<file path="src/rtl/mult_seq.sv">
// Iterative signed WIDTHxWIDTH Booth multiplier with a start/ready/exception handshake.
// Define MULT_SEQ_BOOTH4_EN for radix-4 recoding (WIDTH/2 steps); the default build uses radix-2 (WIDTH steps).
module mult_seq #(
  parameter int WIDTH = 32
) (
  input  logic             clock,
  input  logic             reset,
  input  logic             enable,
  input  logic [WIDTH-1:0] multiplicand,
  input  logic [WIDTH-1:0] multiplier,
  output logic [WIDTH-1:0] result,
  output logic [WIDTH-1:0] result_hi,
  output logic             ready,
  output logic             exception,
  output logic             busy
);

  localparam int CW = $clog2(WIDTH) + 1;
`ifdef MULT_SEQ_BOOTH4_EN
  localparam int STEPS = WIDTH / 2;
  localparam int AW    = WIDTH + 2;
`else
  localparam int STEPS = WIDTH;
  localparam int AW    = WIDTH + 1;
`endif

  typedef enum logic [1:0] {IDLE, BUSY, DONE} state_t;

  state_t           state;
  state_t           state_next;
  logic [2*WIDTH:0] acc;
  logic [2*WIDTH:0] acc_next;
  logic [WIDTH-1:0] mcand;
  logic [CW-1:0]    count;
  logic [AW-1:0]    upper;
  logic [AW-1:0]    addend;
  logic [AW-1:0]    sum;
  logic             last_step;

  assign last_step = (count == CW'(STEPS - 1));
  assign busy      = (state == BUSY);
  assign ready     = (state == DONE);

  // One Booth step: the recoded partial product is added to the sign-extended
  // upper half, and the sum's extra top bits become the new sign after the shift.
  always_comb begin
    addend = '0;
`ifdef MULT_SEQ_BOOTH4_EN
    upper = {{2{acc[2*WIDTH]}}, acc[2*WIDTH:WIDTH+1]};
    case (acc[2:0])
      3'b001, 3'b010: addend = {{2{mcand[WIDTH-1]}}, mcand};
      3'b011:         addend = {mcand[WIDTH-1], mcand, 1'b0};
      3'b100:         addend = -{mcand[WIDTH-1], mcand, 1'b0};
      3'b101, 3'b110: addend = -{{2{mcand[WIDTH-1]}}, mcand};
      default:        addend = '0;
    endcase
    sum      = upper + addend;
    acc_next = {sum, acc[WIDTH:2]};
`else
    upper = {acc[2*WIDTH], acc[2*WIDTH:WIDTH+1]};
    case (acc[1:0])
      2'b01:   addend = {mcand[WIDTH-1], mcand};
      2'b10:   addend = -{mcand[WIDTH-1], mcand};
      default: addend = '0;
    endcase
    sum      = upper + addend;
    acc_next = {sum, acc[WIDTH:1]};
`endif
  end

  always_ff @(posedge clock) begin
    if (reset) state <= IDLE;
    else       state <= state_next;
  end

  always_comb begin
    state_next = state;
    case (state)
      IDLE:    if (enable) state_next = BUSY;
      BUSY:    if (last_step) state_next = DONE;
      DONE:    state_next = enable ? BUSY : IDLE;
      default: state_next = IDLE;
    endcase
  end

  // Outputs only change on completion, so they hold across idle and busy periods.
  always_ff @(posedge clock) begin
    if (reset) begin
      acc       <= '0;
      mcand     <= '0;
      count     <= '0;
      result    <= '0;
      result_hi <= '0;
      exception <= 1'b0;
    end else if ((state == IDLE || state == DONE) && enable) begin
      mcand <= multiplicand;
      acc   <= {{WIDTH{1'b0}}, multiplier, 1'b0};
      count <= '0;
    end else if (state == BUSY) begin
      acc   <= acc_next;
      count <= count + 1'b1;
      if (last_step) begin
        result    <= acc_next[WIDTH:1];
        result_hi <= acc_next[2*WIDTH:WIDTH+1];
        exception <= (acc_next[2*WIDTH:WIDTH+1] != {WIDTH{acc_next[WIDTH]}});
      end
    end
  end

endmodule

</file>
<file path="config.mk">
export PLATFORM = ihp-sg13g2
export DESIGN_NAME = mult_seq
export DESIGN_NICKNAME = d
export VERILOG_FILES = /design/src/rtl/mult_seq.sv
export SDC_FILE = /design/constraint.sdc
export NUM_CORES = 1
export LEC_CHECK = 0
export ABC_AREA = 1
export BUFFER_PORTS_ARGS = -buffer_cell sg13g2_buf_2
export CORE_MARGIN = 30
export CORE_UTILIZATION = 55
export CTS_CLUSTER_SIZE = 5
export DETAILED_ROUTE_END_ITERATION = 8
export GPL_TIMING_DRIVEN = 0
export PLACE_DENSITY = 0.78
export SETUP_SLACK_MARGIN = 0.2
export SYNTH_ARGS = -nofsm -noshare
export SYNTH_HDL_FRONTEND = slang
export SYNTH_SLANG_ARGS = --single-unit
</file>
<file path="constraint.sdc">
create_clock -name clock -period 5.6 [get_ports clock]
set_input_delay 0.84 -clock clock [delete_from_list [all_inputs] [get_ports clock]]
set_output_delay 0.84 -clock clock [all_outputs]
set_load 0.005 [all_outputs]
</file>
<file path="ihp-sg13g2_excerpts/config.mk">
# Some lines of ihp-sg13g2/config.mk
# The design's config.mk overrides what is set with ?=.
export DONT_USE_CELLS += \
sg13g2_lgcp_1 \
sg13g2_sighold \
sg13g2_slgcp_1 \
sg13g2_dfrbp_2
export IO_PLACER_V ?= Metal2
export IO_PLACER_H ?= Metal3
export CORE_MARGIN ?= 17.5
export PLACE_DENSITY ?= 0.65
export MIN_ROUTING_LAYER    ?= Metal2
export MAX_ROUTING_LAYER    ?= Metal5
</file>
<file path="ihp-sg13g2_excerpts/tech.lef">
# Some lines of ihp-sg13g2/lef/sg13g2_tech.lef
LAYER Metal2
  TYPE ROUTING ;
  DIRECTION VERTICAL ;
  PITCH 0.48 ;
  WIDTH 0.20 ;
END Metal2
LAYER Metal3
  TYPE ROUTING ;
  DIRECTION HORIZONTAL ;
  PITCH 0.42 ;
  WIDTH 0.20 ;
END Metal3
LAYER Metal4
  TYPE ROUTING ;
  DIRECTION VERTICAL ;
  PITCH 0.48 ;
  WIDTH 0.20 ;
END Metal4
LAYER Metal5
  TYPE ROUTING ;
  DIRECTION HORIZONTAL ;
  PITCH 0.42 ;
  WIDTH 0.20 ;
END Metal5
# Some lines of ihp-sg13g2/lef/sg13g2_stdcell.lef
SITE CoreSite
  CLASS CORE ;
  SIZE 0.48 BY 3.78 ;
END CoreSite
</file>
<file path="ihp-sg13g2_excerpts/setRC.tcl">
# Some lines of ihp-sg13g2/setRC.tcl
# kohm/um and pF/um, for estimates until the routed wires are extracted.
set_layer_rc -layer Metal2 -resistance 2.53519E-03 -capacitance 1.69121E-04
set_layer_rc -layer Metal3 -resistance 1.54329E-03 -capacitance 1.82832E-04
set_layer_rc -layer Metal4 -resistance 6.31424E-04 -capacitance 1.66454E-04
set_layer_rc -layer Metal5 -resistance 6.84051E-04 -capacitance 8.57431E-05
set_wire_rc -signal -resistance 2.07259E-03 -capacitance 1.73072E-04
set_wire_rc -clock -resistance 2.48603E-03 -capacitance 1.44812E-04
</file>
<file path="ihp-sg13g2_excerpts/cells.lib">
/* Excerpt of the cell library that the flow read, with its values unchanged. It holds, for a
   selection of cell families, the type with the most instances after synthesis of run 1. Some cells
   of the worst setup path after synthesis of run 1 are included. Delay tables are given for some
   arcs of that path. Everything else is left out. */
/* ihp-sg13g2/lib/sg13g2_stdcell_typ_1p20V_25C.lib */
library (sg13g2_stdcell_typ_1p20V_25C) {
  delay_model : table_lookup;
  capacitive_load_unit (1,pf);
  leakage_power_unit : "1pW";
  time_unit : "1ns";
  voltage_unit : "1V";
  nom_temperature : 25;
  nom_voltage : 1.2;
  operating_conditions (sg13g2_stdcell_typ_1p20V_25C) {
    process : 1;
    temperature : 25;
    voltage : 1.2;
  }
  lu_table_template (TIMING_DELAY_7x7ds1) {
    variable_1 : input_net_transition;
    variable_2 : total_output_net_capacitance;
  }
  cell (sg13g2_a21oi_1) {
    area : 9.072;
    cell_leakage_power : 114.477;
    pin (Y) {
      direction : "output";
      function : "!((A1*A2)+B1)";
      max_capacitance : 0.3;
    }
    pin (A1) {
      direction : "input";
      capacitance : 0.00301392;
    }
    pin (A2) {
      direction : "input";
      capacitance : 0.00304949;
    }
    pin (B1) {
      direction : "input";
      capacitance : 0.00287829;
    }
  }
  cell (sg13g2_dfrbpq_1) {
    area : 48.9888;
    cell_leakage_power : 510.516;
    pin (Q) {
      direction : "output";
      function : "IQ";
      max_capacitance : 0.3;
      timing () {
        related_pin : "CLK";
        timing_sense : non_unate;
        timing_type : rising_edge;
        cell_fall (TIMING_DELAY_7x7ds1) {
          index_1 ("0.0186, 0.0966, 0.174, 0.3294, 0.6408, 1.263, 2.5074");
          index_2 ("0.001, 0.0234, 0.039, 0.0648, 0.108, 0.18, 0.3");
          values ( \
            "0.154285, 0.209118, 0.243731, 0.300859, 0.396453, 0.555453, 0.820278", \
            "0.191894, 0.246853, 0.281603, 0.338701, 0.434144, 0.593605, 0.857955", \
            "0.217177, 0.272107, 0.306819, 0.363899, 0.459339, 0.618299, 0.883161", \
            "0.253708, 0.308658, 0.343414, 0.400468, 0.495945, 0.654813, 0.919667", \
            "0.304544, 0.359502, 0.394272, 0.451322, 0.546755, 0.705678, 0.97054", \
            "0.373717, 0.428682, 0.463415, 0.520528, 0.615938, 0.774976, 1.03977", \
            "0.460282, 0.51517, 0.549932, 0.607023, 0.702482, 0.861511, 1.12629" \
          );
        }
      }
    }
    pin (CLK) {
      direction : "input";
      capacitance : 0.00276968;
    }
    pin (D) {
      direction : "input";
      capacitance : 0.00141962;
    }
    pin (RESET_B) {
      direction : "input";
      capacitance : 0.00508666;
    }
    ff (IQ,IQN) {
      clear : "RESET_B'";
      clocked_on : "CLK";
      next_state : "D";
    }
  }
  cell (sg13g2_nand2_1) {
    area : 7.2576;
    cell_leakage_power : 81.2456;
    pin (Y) {
      direction : "output";
      function : "!(A*B)";
      max_capacitance : 0.3;
    }
    pin (A) {
      direction : "input";
      capacitance : 0.00288593;
    }
    pin (B) {
      direction : "input";
      capacitance : 0.00297812;
    }
  }
  cell (sg13g2_nand2_2) {
    area : 10.8864;
    pin (Y) {
      direction : "output";
      function : "!(A*B)";
      max_capacitance : 0.6;
      timing () {
        related_pin : "A";
        timing_sense : negative_unate;
        timing_type : combinational;
        cell_rise (TIMING_DELAY_7x7ds1) {
          index_1 ("0.0186, 0.0966, 0.174, 0.3294, 0.6408, 1.263, 2.5074");
          index_2 ("0.001, 0.0468, 0.078, 0.1296, 0.216, 0.36, 0.6");
          values ( \
            "0.0204448, 0.0866931, 0.130066, 0.201709, 0.321519, 0.521535, 0.854174", \
            "0.0389719, 0.129352, 0.17423, 0.246253, 0.366263, 0.566894, 0.898911", \
            "0.0479238, 0.162963, 0.213153, 0.287989, 0.408361, 0.608127, 0.94122", \
            "0.0586559, 0.215349, 0.278572, 0.365618, 0.493871, 0.696396, 1.0294", \
            "0.0700427, 0.290943, 0.376267, 0.490198, 0.644725, 0.866484, 1.20814", \
            "0.0791267, 0.387389, 0.510154, 0.665455, 0.870482, 1.14542, 1.53377", \
            "0.0791996, 0.503868, 0.678895, 0.90381, 1.19155, 1.56492, 2.05927" \
          );
        }
      }
    }
    pin (A) {
      direction : "input";
      capacitance : 0.00559162;
    }
    pin (B) {
      direction : "input";
      capacitance : 0.00571313;
    }
  }
  cell (sg13g2_nor3_2) {
    area : 16.3296;
    pin (Y) {
      direction : "output";
      function : "!(A+B+C)";
      max_capacitance : 0.6;
      timing () {
        related_pin : "B";
        timing_sense : negative_unate;
        timing_type : combinational;
        cell_rise (TIMING_DELAY_7x7ds1) {
          index_1 ("0.0186, 0.0966, 0.174, 0.3294, 0.6408, 1.263, 2.5074");
          index_2 ("0.001, 0.0468, 0.078, 0.1296, 0.216, 0.36, 0.6");
          values ( \
            "0.0646975, 0.269395, 0.406645, 0.633352, 1.01275, 1.64505, 2.69874", \
            "0.0892436, 0.298488, 0.43628, 0.663492, 1.04352, 1.67575, 2.72967", \
            "0.103805, 0.324675, 0.46273, 0.689967, 1.07028, 1.70316, 2.75697", \
            "0.121817, 0.374676, 0.516109, 0.744561, 1.12484, 1.75806, 2.81241", \
            "0.144463, 0.459076, 0.61494, 0.853322, 1.23753, 1.87139, 2.92623", \
            "0.178861, 0.584793, 0.771326, 1.04058, 1.44919, 2.09473, 3.1501", \
            "0.233236, 0.762208, 1.00207, 1.33103, 1.8054, 2.50736, 3.5984" \
          );
        }
      }
    }
    pin (A) {
      direction : "input";
      capacitance : 0.00575969;
    }
    pin (B) {
      direction : "input";
      capacitance : 0.0057518;
    }
    pin (C) {
      direction : "input";
      capacitance : 0.00557185;
    }
  }
}
</file>
# Use of the excerpt's cells after synthesis of run 1
[synth_cells_by_type]
columns = ["lib_cell", "n", "total_area_um2"]
rows = [
  ["nand2_1", 184, 1335.4],
  ["a21oi_1", 175, 1587.6],
  ["dfrbpq_1", 170, 8328.1],
  ["nand2_2", 26, 283.0],
  ["nor3_2", 6, 98.0],
  ["other types (29)", 595, 5355.4],
  ["total", 1156, 16987.5],
]

# Worst setup path after synthesis of run 1, arc by arc
# OpenSTA, ideal clock, no wires.
[synth_path_start]
kind = "reg2reg"
launch_clock_arrival_ns = 0.0000
[synth_arcs]
columns = ["lib_cell", "arc", "edges", "in_slew_ns", "output_load_pF", "arc_delay_ns"]
rows = [
  ["dfrbpq_1", "CLK to Q", "rise to fall", 0.0000, 0.0144, 0.1782],
  ["nor2_2", "A to Y", "fall to rise", 0.0530, 0.0088, 0.0742],
  ["nand3_1", "A to Y", "rise to fall", 0.0582, 0.0083, 0.1032],
  ["nor2_2", "B to Y", "fall to rise", 0.0970, 0.0087, 0.0797],
  ["nand2_2", "A to Y", "rise to fall", 0.0665, 0.0083, 0.0587],
  ["nor2_2", "B to Y", "fall to rise", 0.0453, 0.0089, 0.0638],
  ["nand3_1", "A to Y", "rise to fall", 0.0587, 0.0083, 0.1034],
  ["nor2_2", "B to Y", "fall to rise", 0.0971, 0.0087, 0.0797],
  ["nand2_2", "A to Y", "rise to fall", 0.0665, 0.0083, 0.0587],
  ["nor2_2", "B to Y", "fall to rise", 0.0453, 0.0089, 0.0638],
  ["nand3_1", "A to Y", "rise to fall", 0.0587, 0.0114, 0.1230],
  ["nor3_2", "C to Y", "fall to rise", 0.1207, 0.0089, 0.1116],
  ["(+11 left out)", "-", "-", "-", "-", "-"],
  ["nand3_1", "B to Y", "rise to fall", 0.0636, 0.0055, 0.0965],
  ["nand2_2", "A to Y", "fall to rise", 0.0745, 0.0109, 0.0518],
  ["nand2_2", "A to Y", "rise to fall", 0.0425, 0.0112, 0.0580],
  ["nand2_2", "A to Y", "fall to rise", 0.0491, 0.0115, 0.0451],
  ["nand2_2", "A to Y", "rise to fall", 0.0433, 0.0112, 0.0582],
  ["nand2_2", "A to Y", "fall to rise", 0.0493, 0.0143, 0.0497],
  ["nand2_2", "A to Y", "rise to fall", 0.0676, 0.0055, 0.0520],
  ["nand2_2", "A to Y", "fall to rise", 0.0385, 0.0117, 0.0421],
  ["nor2b_2", "B_N to Y", "rise to rise", 0.0475, 0.0058, 0.1067],
  ["nor2_2", "A to Y", "rise to fall", 0.0470, 0.0058, 0.0398],
  ["nor3_2", "B to Y", "fall to rise", 0.0256, 0.0058, 0.0885],
  ["nor2b_2", "A to Y", "rise to fall", 0.0806, 0.0014, 0.0361],
]
[synth_path_end]
arrival_time_ns = 2.9239
required_ns = 5.4816
setup_slack_ns = 2.5577

==> impl_metrics.py, run 1 <==
metrics = {
    "global_route": {
        "antenna_found_initial": 0,
        "grt_pass1_vias": 8984,
        "grt_pass1_wl_um": 62300,
        "overflow": 0,
        "grt_max_degree": 17,
        "grtUsageTotal": 0.0976,
    },
    "synth": {
        "avgSynthCellArea_um2": 14.7,
        "syn_area_um2": 17000,
        "ys_ff_latch": 170,
        "synthMuxAreaShare": 0,
        "ys_seq_area_frac": 0.490,
        "yosysMostFrequentCell": "nand2_1",
        "yosys_warnings": 1,
        "yosys-top-cells-area": "dfrbpq_1 49%, a21oi_1 9.3%, nand2_1 7.9%",
        "synthDistinctLibCells": 34,
        "synth_comb_area_leader": "simple AND/OR/NAND/NOR gates",
        "synth_common_cells": "184 x nand2_1, 175 x a21oi_1, 170 x dfrbpq_1, 111 x o21ai_1, 99 x inv_1",
        "synth_top_cell_by_area": "dfrbpq_1",
        "synth_simple_gate_area_frac": 0.216,
        "synth_cells": 1156,
        "synth_compound_area_frac": 0.180,
        "yosysTopAreaCellShare": 0.490,
        "synthXorXnorAreaFrac": 0.0470,
        "synthFlopType": "dfrbpq_1",
    },
    "critical_path": {
        "cpPeakStageDelay_ns": 0.24,
        "cp_top_family": "simple AND/OR/NAND/NOR gates",
        "worst_ep_arrival_time_ns": 4.34,
        "end_kind": "flop",
        "critPathMostFrequentCell": "nand2_1",
        "cpMaxStageDelayCell": "xnor2_1",
        "cp_num_buf_inv": 5,
        "path_max_fanout": 8,
        "start_kind": "flop",
        "cp.required_ns": 5.85,
        "crit_type": "reg -> reg",
    },
    "floorplanning": {
        "die_x_um": 236,
        "die-area_um2": 55600,
        "coreArea_um2": 30500,
        "tapcell.inserted": 0,
        "io_pins": 134,
        "die_h_um": 236,
        "initial_core_util": 0.558,
        "rows": 46,
    },
    "detailed_routing": {
        "drtPass1Iterations": 5,
        "drtIter0Drc": 587,
        "wl_per_cell_um": 26.0,
        "dr_wl_metal3_um": 17300,
        "wl_metal2_um": 21900,
        "vias": 9086,
        "wl_metal4_um": 1700,
        "antenna_left": 0,
        "drc": 0,
        "via_per_inst": 5.75,
        "finalWirelength_um": 41100,
    },
    "timing": {
        "worst_slack_ns": 1.51,
        "min_period_ns": 4.09,
        "drv_fanout": 1,
        "max_freq_ghz": 0.244,
        "setup_tns_ns": 0,
        "worstMarginPinSlew_ns": 0.306,
        "setup_violations": 0,
        "fin_crit_sh": 0.731,
        "timing.max_slew.rel_slack": 0.878,
        "finClkSkew_ns": 0.00499,
        "hold_violations": 0,
        "rsz0062_at_grt": "no",
        "finalMaxSlewViolations": 0,
    },
    "layout": {
        "layout.cells.non_filler": 1581,
        "n_antenna_cell": 0,
        "area_delta_synth_final_pct": 26.2,
        "final_net_count": 1640,
        "fill_cells": 1498,
        "drive_above_1_share": 0.152,
    },
    "clock_network": {
        "cts_buffer_depth": 3,
        "cts_sinks": 170,
        "numCtsBuffers": 49,
        "cts_tree": "done",
        "path_clk_slew_ns": 0.03,
        "ctsResizeCount": 0,
        "cts_setup_buffers": 0,
        "clk_latency_ns": 0.37,
        "root_buffer": "buf_8",
        "ctsHoldBuffers": 0,
        "htreeDepth": 5,
    },
    "pwr": {
        "p_leak_nw": 683,
        "ir_drop_v": 0.00247,
        "cellPowerDensity_nw_per_um2": 155,
    },
    "min_path": {
        "min_path_type": "reg -> reg",
    },
    "placement": {
        "pre_cts_ws_ns": 1.58,
        "finalWeightedCongestion": 0.542,
        "portBuffers": 132,
        "dp_hpwl_um": 33300,
        "place_inst": 1522,
    },
    "run": {
        "max_cap_viol_count": 0,
    },
    "status": {
        "run_status": "finished with violations",
        "violations": "max-fanout violations",
    },
}
==> where the power goes <==
part | total, mW | switching (mW) | internal, mW
clock | 1.26 | 0.407 | 0.852
sequential | 1.73 | 0.0206 | 1.70
combinational | 0.337 | 0.219 | 0.118
total | 3.32 | 0.646 | 2.68
==> worst min-delay path, stage by stage, from the launching register on <==
cell	delay, ns
dfrbpq_1	0.17
nand2_1	0.04
a21oi_1	0.05
==> cell usage in the layout (no fill, tap or decap), types with 2 or more instances in the layout <==
cell and instances:
inv_1 109, dfrbpq_1 170, nand3b_1 2, nor2b_1 26
buf_16 16, xor2_1 9, a22oi_1 18, o21ai_1 111
nor2_2 11, buf_1 125, a21oi_1 175, nand2_2 26
nor2b_2 4, buf_4 2, and2_1 5, nand3_1 56
tiehi 170, nor3_1 12, buf_8 37, a21o_1 4
nand2_1 184, buf_2 132, inv_2 3, nor4_1 4
nor2_1 76, a221oi_1 14, nand2b_1 17, nor3_2 6
nand4_1 5, xnor2_1 46
==> routing by layer <==
layer | part of all wire | global-route usage | vias up
Metal1 | - | - | 4646
Metal2 | 0.53 | 0.255 | 4126
Metal3 | 0.42 | 0.147 | 308
Metal4 | 0.041 | 0 | 6
Metal5 | 0.0015 | 0 | -
==> path summary, 6_finish.rpt <==
| kind | from | endpoint | slack (ns) | cells past startpoint |
|---|---|---|---|---|
| hold / removal | result[20]$_SDFFE_PP0P_ | result[20]$_SDFFE_PP0P_ | 0.29 | 2 |
| hold reg to reg | result[20]$_SDFFE_PP0P_ | result[20]$_SDFFE_PP0P_ | 0.29 | 2 |
| setup reg to reg | acc[0]$_SDFFE_PP0P_ | exception$_SDFFE_PP0P_ | 1.51 | 38 |
| setup / recovery | acc[0]$_SDFFE_PP0P_ | exception$_SDFFE_PP0P_ | 1.51 | 38 |
==> cells by family after synthesis <==
kind of cell,after synthesis
buffers and inverters,169
xor gates and xnor gates,55
and+or+nand+nor,438
other,1
DFF,170
AOI/OAI and AO/OA,323
==> stage by stage <==
stage	total power [mW]	hold slack, ns	area, µm²	util
global route	3.42	0.314	21400	0.704
floorplan	1.96	0.273	18200	-
global placement	2.04	0.282	19400	0.637
finish	3.32	0.295	21400	0.704
detailed placement	2.07	0.289	19900	0.653
CTS	3.32	0.298	21400	0.704
==> cell type report <==
type	instances	area, µm²	share of cell area
Inverter	103	572	0.0267
Buffer	66	559	0.0261
Multi-Input combinational cell	816	7520	0.351
Clock inverter	10	54.4	0.00254
Sequential cell	170	8330	0.388
Clock buffer	49	1500	0.0701
Tie cell	170	1230	0.0575
Timing Repair Buffer	197	1670	0.0778
==> flip-flops by register name, summed over array words and instances (netlist names) <==
signal and cells:
acc 65, result 32, state 2, result_hi 32, mcand 32, exception 1
count 6
Note: power is estimated with default switching activity, not from simulation.
==> run 2: changes to the inputs <==
- CORE_UTILIZATION: 55 -> 53
- PLACE_DENSITY: 0.78 -> 0.79
- clock period: 5.6 -> 3.6 ns (I/O delays scaled with it)
==> impl_metrics.py, run 2 (synthesized netlist as in run 1, its figures left out) <==
metrics = {
    "status": {
        "run_status": "finished with violations",
        "violations": "max-fanout violations, negative setup slack",
    },
    "clock_network": {
        "cts_buffer_depth": 3,
        "htreeDepth": 5,
        "root_buffer": "buf_8",
        "clk_latency_ns": 0.37,
        "path_clk_slew_ns": 0.03,
        "numCtsBuffers": 49,
        "cts_tree": "done",
        "cts_sinks": 170,
    },
    "placement": {
        "finalWeightedCongestion": 0.547,
        "dp_hpwl_um": 32900,
        "place_inst": 1522,
        "portBuffers": 132,
    },
    "pwr": {
        "power.switching_mw": 1.06,
        "clockPowerShare": 0.373,
        "p_leak_nw": 709,
        "ir_drop_v": 0.00261,
        "p_int_mw": 4.21,
        "combPwrFrac": 0.118,
        "switching_share": 0.201,
        "cellPowerDensity_nw_per_um2": 230,
        "pwr-share-seq": 0.509,
    },
    "layout": {
        "largest_register_ffs": 65,
        "layout_commonest_cell": "buf_1",
        "top_register": "acc",
        "fill_cells": 1425,
        "finish.utilization": 0.723,
        "final_cell_mix": "255 x buf_1, 170 x tiehi, 168 x dfrbpq_1, 164 x a21oi_1, 147 x buf_2",
        "final_net_count": 1789,
        "area_delta_synth_final_pct": 35.0,
        "n_antenna_cell": 0,
        "layout.cells.non_filler": 1730,
        "drive_above_1_share": 0.192,
    },
    "timing": {
        "rsz0062_at_grt": "yes",
        "hold_violations": 0,
        "timing.max_slew.rel_slack": 0.885,
        "setup_tns_ns": -0.220,
        "setup_violations": 2,
        "finClkSkew_ns": 0.00963,
        "drv_fanout": 1,
        "whs_ns": 0.295,
        "max_freq_ghz": 0.262,
        "worstMarginPinSlew_ns": 0.288,
        "min_period_ns": 3.82,
        "worst_slack_ns": -0.216,
        "fin_crit_sh": 1.06,
        "finalMaxSlewViolations": 0,
    },
    "min_path": {
        "min_path_type": "reg -> reg",
        "hold_start": "result[31]$_SDFFE_PP0P_",
    },
    "global_route": {
        "grt_pass1_wl_um": 66500,
        "grt_pass1_vias": 9542,
        "grt_max_degree": 17,
        "antenna_found_initial": 0,
        "overflow": 0,
        "grtUsageTotal": 0.101,
    },
    "floorplanning": {
        "die-area_um2": 57100,
        "initial_core_util": 0.536,
        "io_pins": 134,
        "coreArea_um2": 31700,
        "tapcell.inserted": 0,
        "die_x_um": 239,
        "rows": 47,
        "die_h_um": 239,
    },
    "detailed_routing": {
        "wl_per_cell_um": 26.2,
        "vias": 10024,
        "drtPass1Iterations": 5,
        "antenna_left": 0,
        "finalWirelength_um": 45300,
        "drtIter0Drc": 707,
        "drc": 0,
        "via_per_inst": 5.79,
    },
    "critical_path": {
        "cp.required_ns": 3.86,
        "worst_ep_arrival_time_ns": 4.07,
        "path_max_fanout": 4,
        "crit_type": "reg -> reg",
        "r2r-start": "mcand[0]$_SDFFE_PP0P_",
        "cpPeakStageDelay_ns": 0.22,
        "cpMaxStageDelayCell": "or4_1",
        "start_kind": "flop",
        "end_kind": "flop",
        "critPathMostFrequentCell": "buf_1",
        "crit_start": "mcand[0]$_SDFFE_PP0P_",
    },
    "run": {
        "max_cap_viol_count": 0,
    },
}
-- run 2: path summary, 6_finish.rpt --
| path | to | slack [ns] | depth (start not counted) |
|---|---|---|---|
| max | exception$_SDFFE_PP0P_ | -0.22 | 40 |
| min | result[31]$_SDFFE_PP0P_ | 0.29 | 2 |
| max reg2reg | exception$_SDFFE_PP0P_ | -0.22 | 40 |
| min reg2reg | result[31]$_SDFFE_PP0P_ | 0.29 | 2 |
-- run 2: worst max-delay path, delay by kind of cell, from the launching register on --
| kind | cells | cell delay, ns |
|---|---|---|
| buffers and inverters | 23 | 1.69 |
| DFF | 1 | 0.19 |
| AOI/OAI and AO/OA | 2 | 0.19 |
| and+or+nand+nor | 14 | 1.51 |
| xor gates and xnor gates | 1 | 0.12 |
-- run 2: through the flow --
stage          setup WS, ns  power, mW  instance area [µm²]
2_1_floorplan         0.558       3.05                18200
3_3_place_gp         0.0753       3.17                19400
3_5_place_dp         -0.334       3.21                19900
4_1_cts               0.189       5.22                22600
5_1_grt              -0.413       5.43                22900
6_report             -0.216       5.27                22900
-- run 2: final cells by class --
cell class / count / area [µm²] / area share
sequential: 170 / 8330 / 0.363
multi-input combinational: 816 / 7810 / 0.341
timing repair buffer: 346 / 2860 / 0.125
clock buffer: 49 / 1500 / 0.0656
tie: 170 / 1230 / 0.0538
inverter: 103 / 581 / 0.0253
buffer: 66 / 559 / 0.0244
clock inverter: 10 / 54.4 / 0.00237
-- run 2: layer usage --
| layer | track usage | routed length (µm) | vias to the layer above |
|---|---|---|---|
| Metal3 | 0.145 | 18200 | 498 |
| Metal5 | 0 | 19 | - |
| Metal2 | 0.263 | 23100 | 4567 |
| Metal1 | - | - | 4951 |
| Metal4 | 0.00897 | 3990 | 8 |
-- run 2: repair_timing --
action / CTS / global route
hold buffers: 0 / 0
resized for setup: 39 / 62
setup buffers: 130 / 19
setup endpoints to repair: 21 / 24
pin swaps: 31 / 32
-- run 2: power groups by stage --
| stage | clock network (mW) | registers (mW) | logic, mW |
|---|---|---|---|
| after detailed placement | 0 | 2.70 | 0.508 |
| after floorplan | 0 | 2.70 | 0.360 |
| after CTS | 1.97 | 2.68 | 0.569 |
| after global placement | 0 | 2.70 | 0.472 |
| final | 1.97 | 2.68 | 0.621 |
| after global routing | 2.06 | 2.69 | 0.683 |
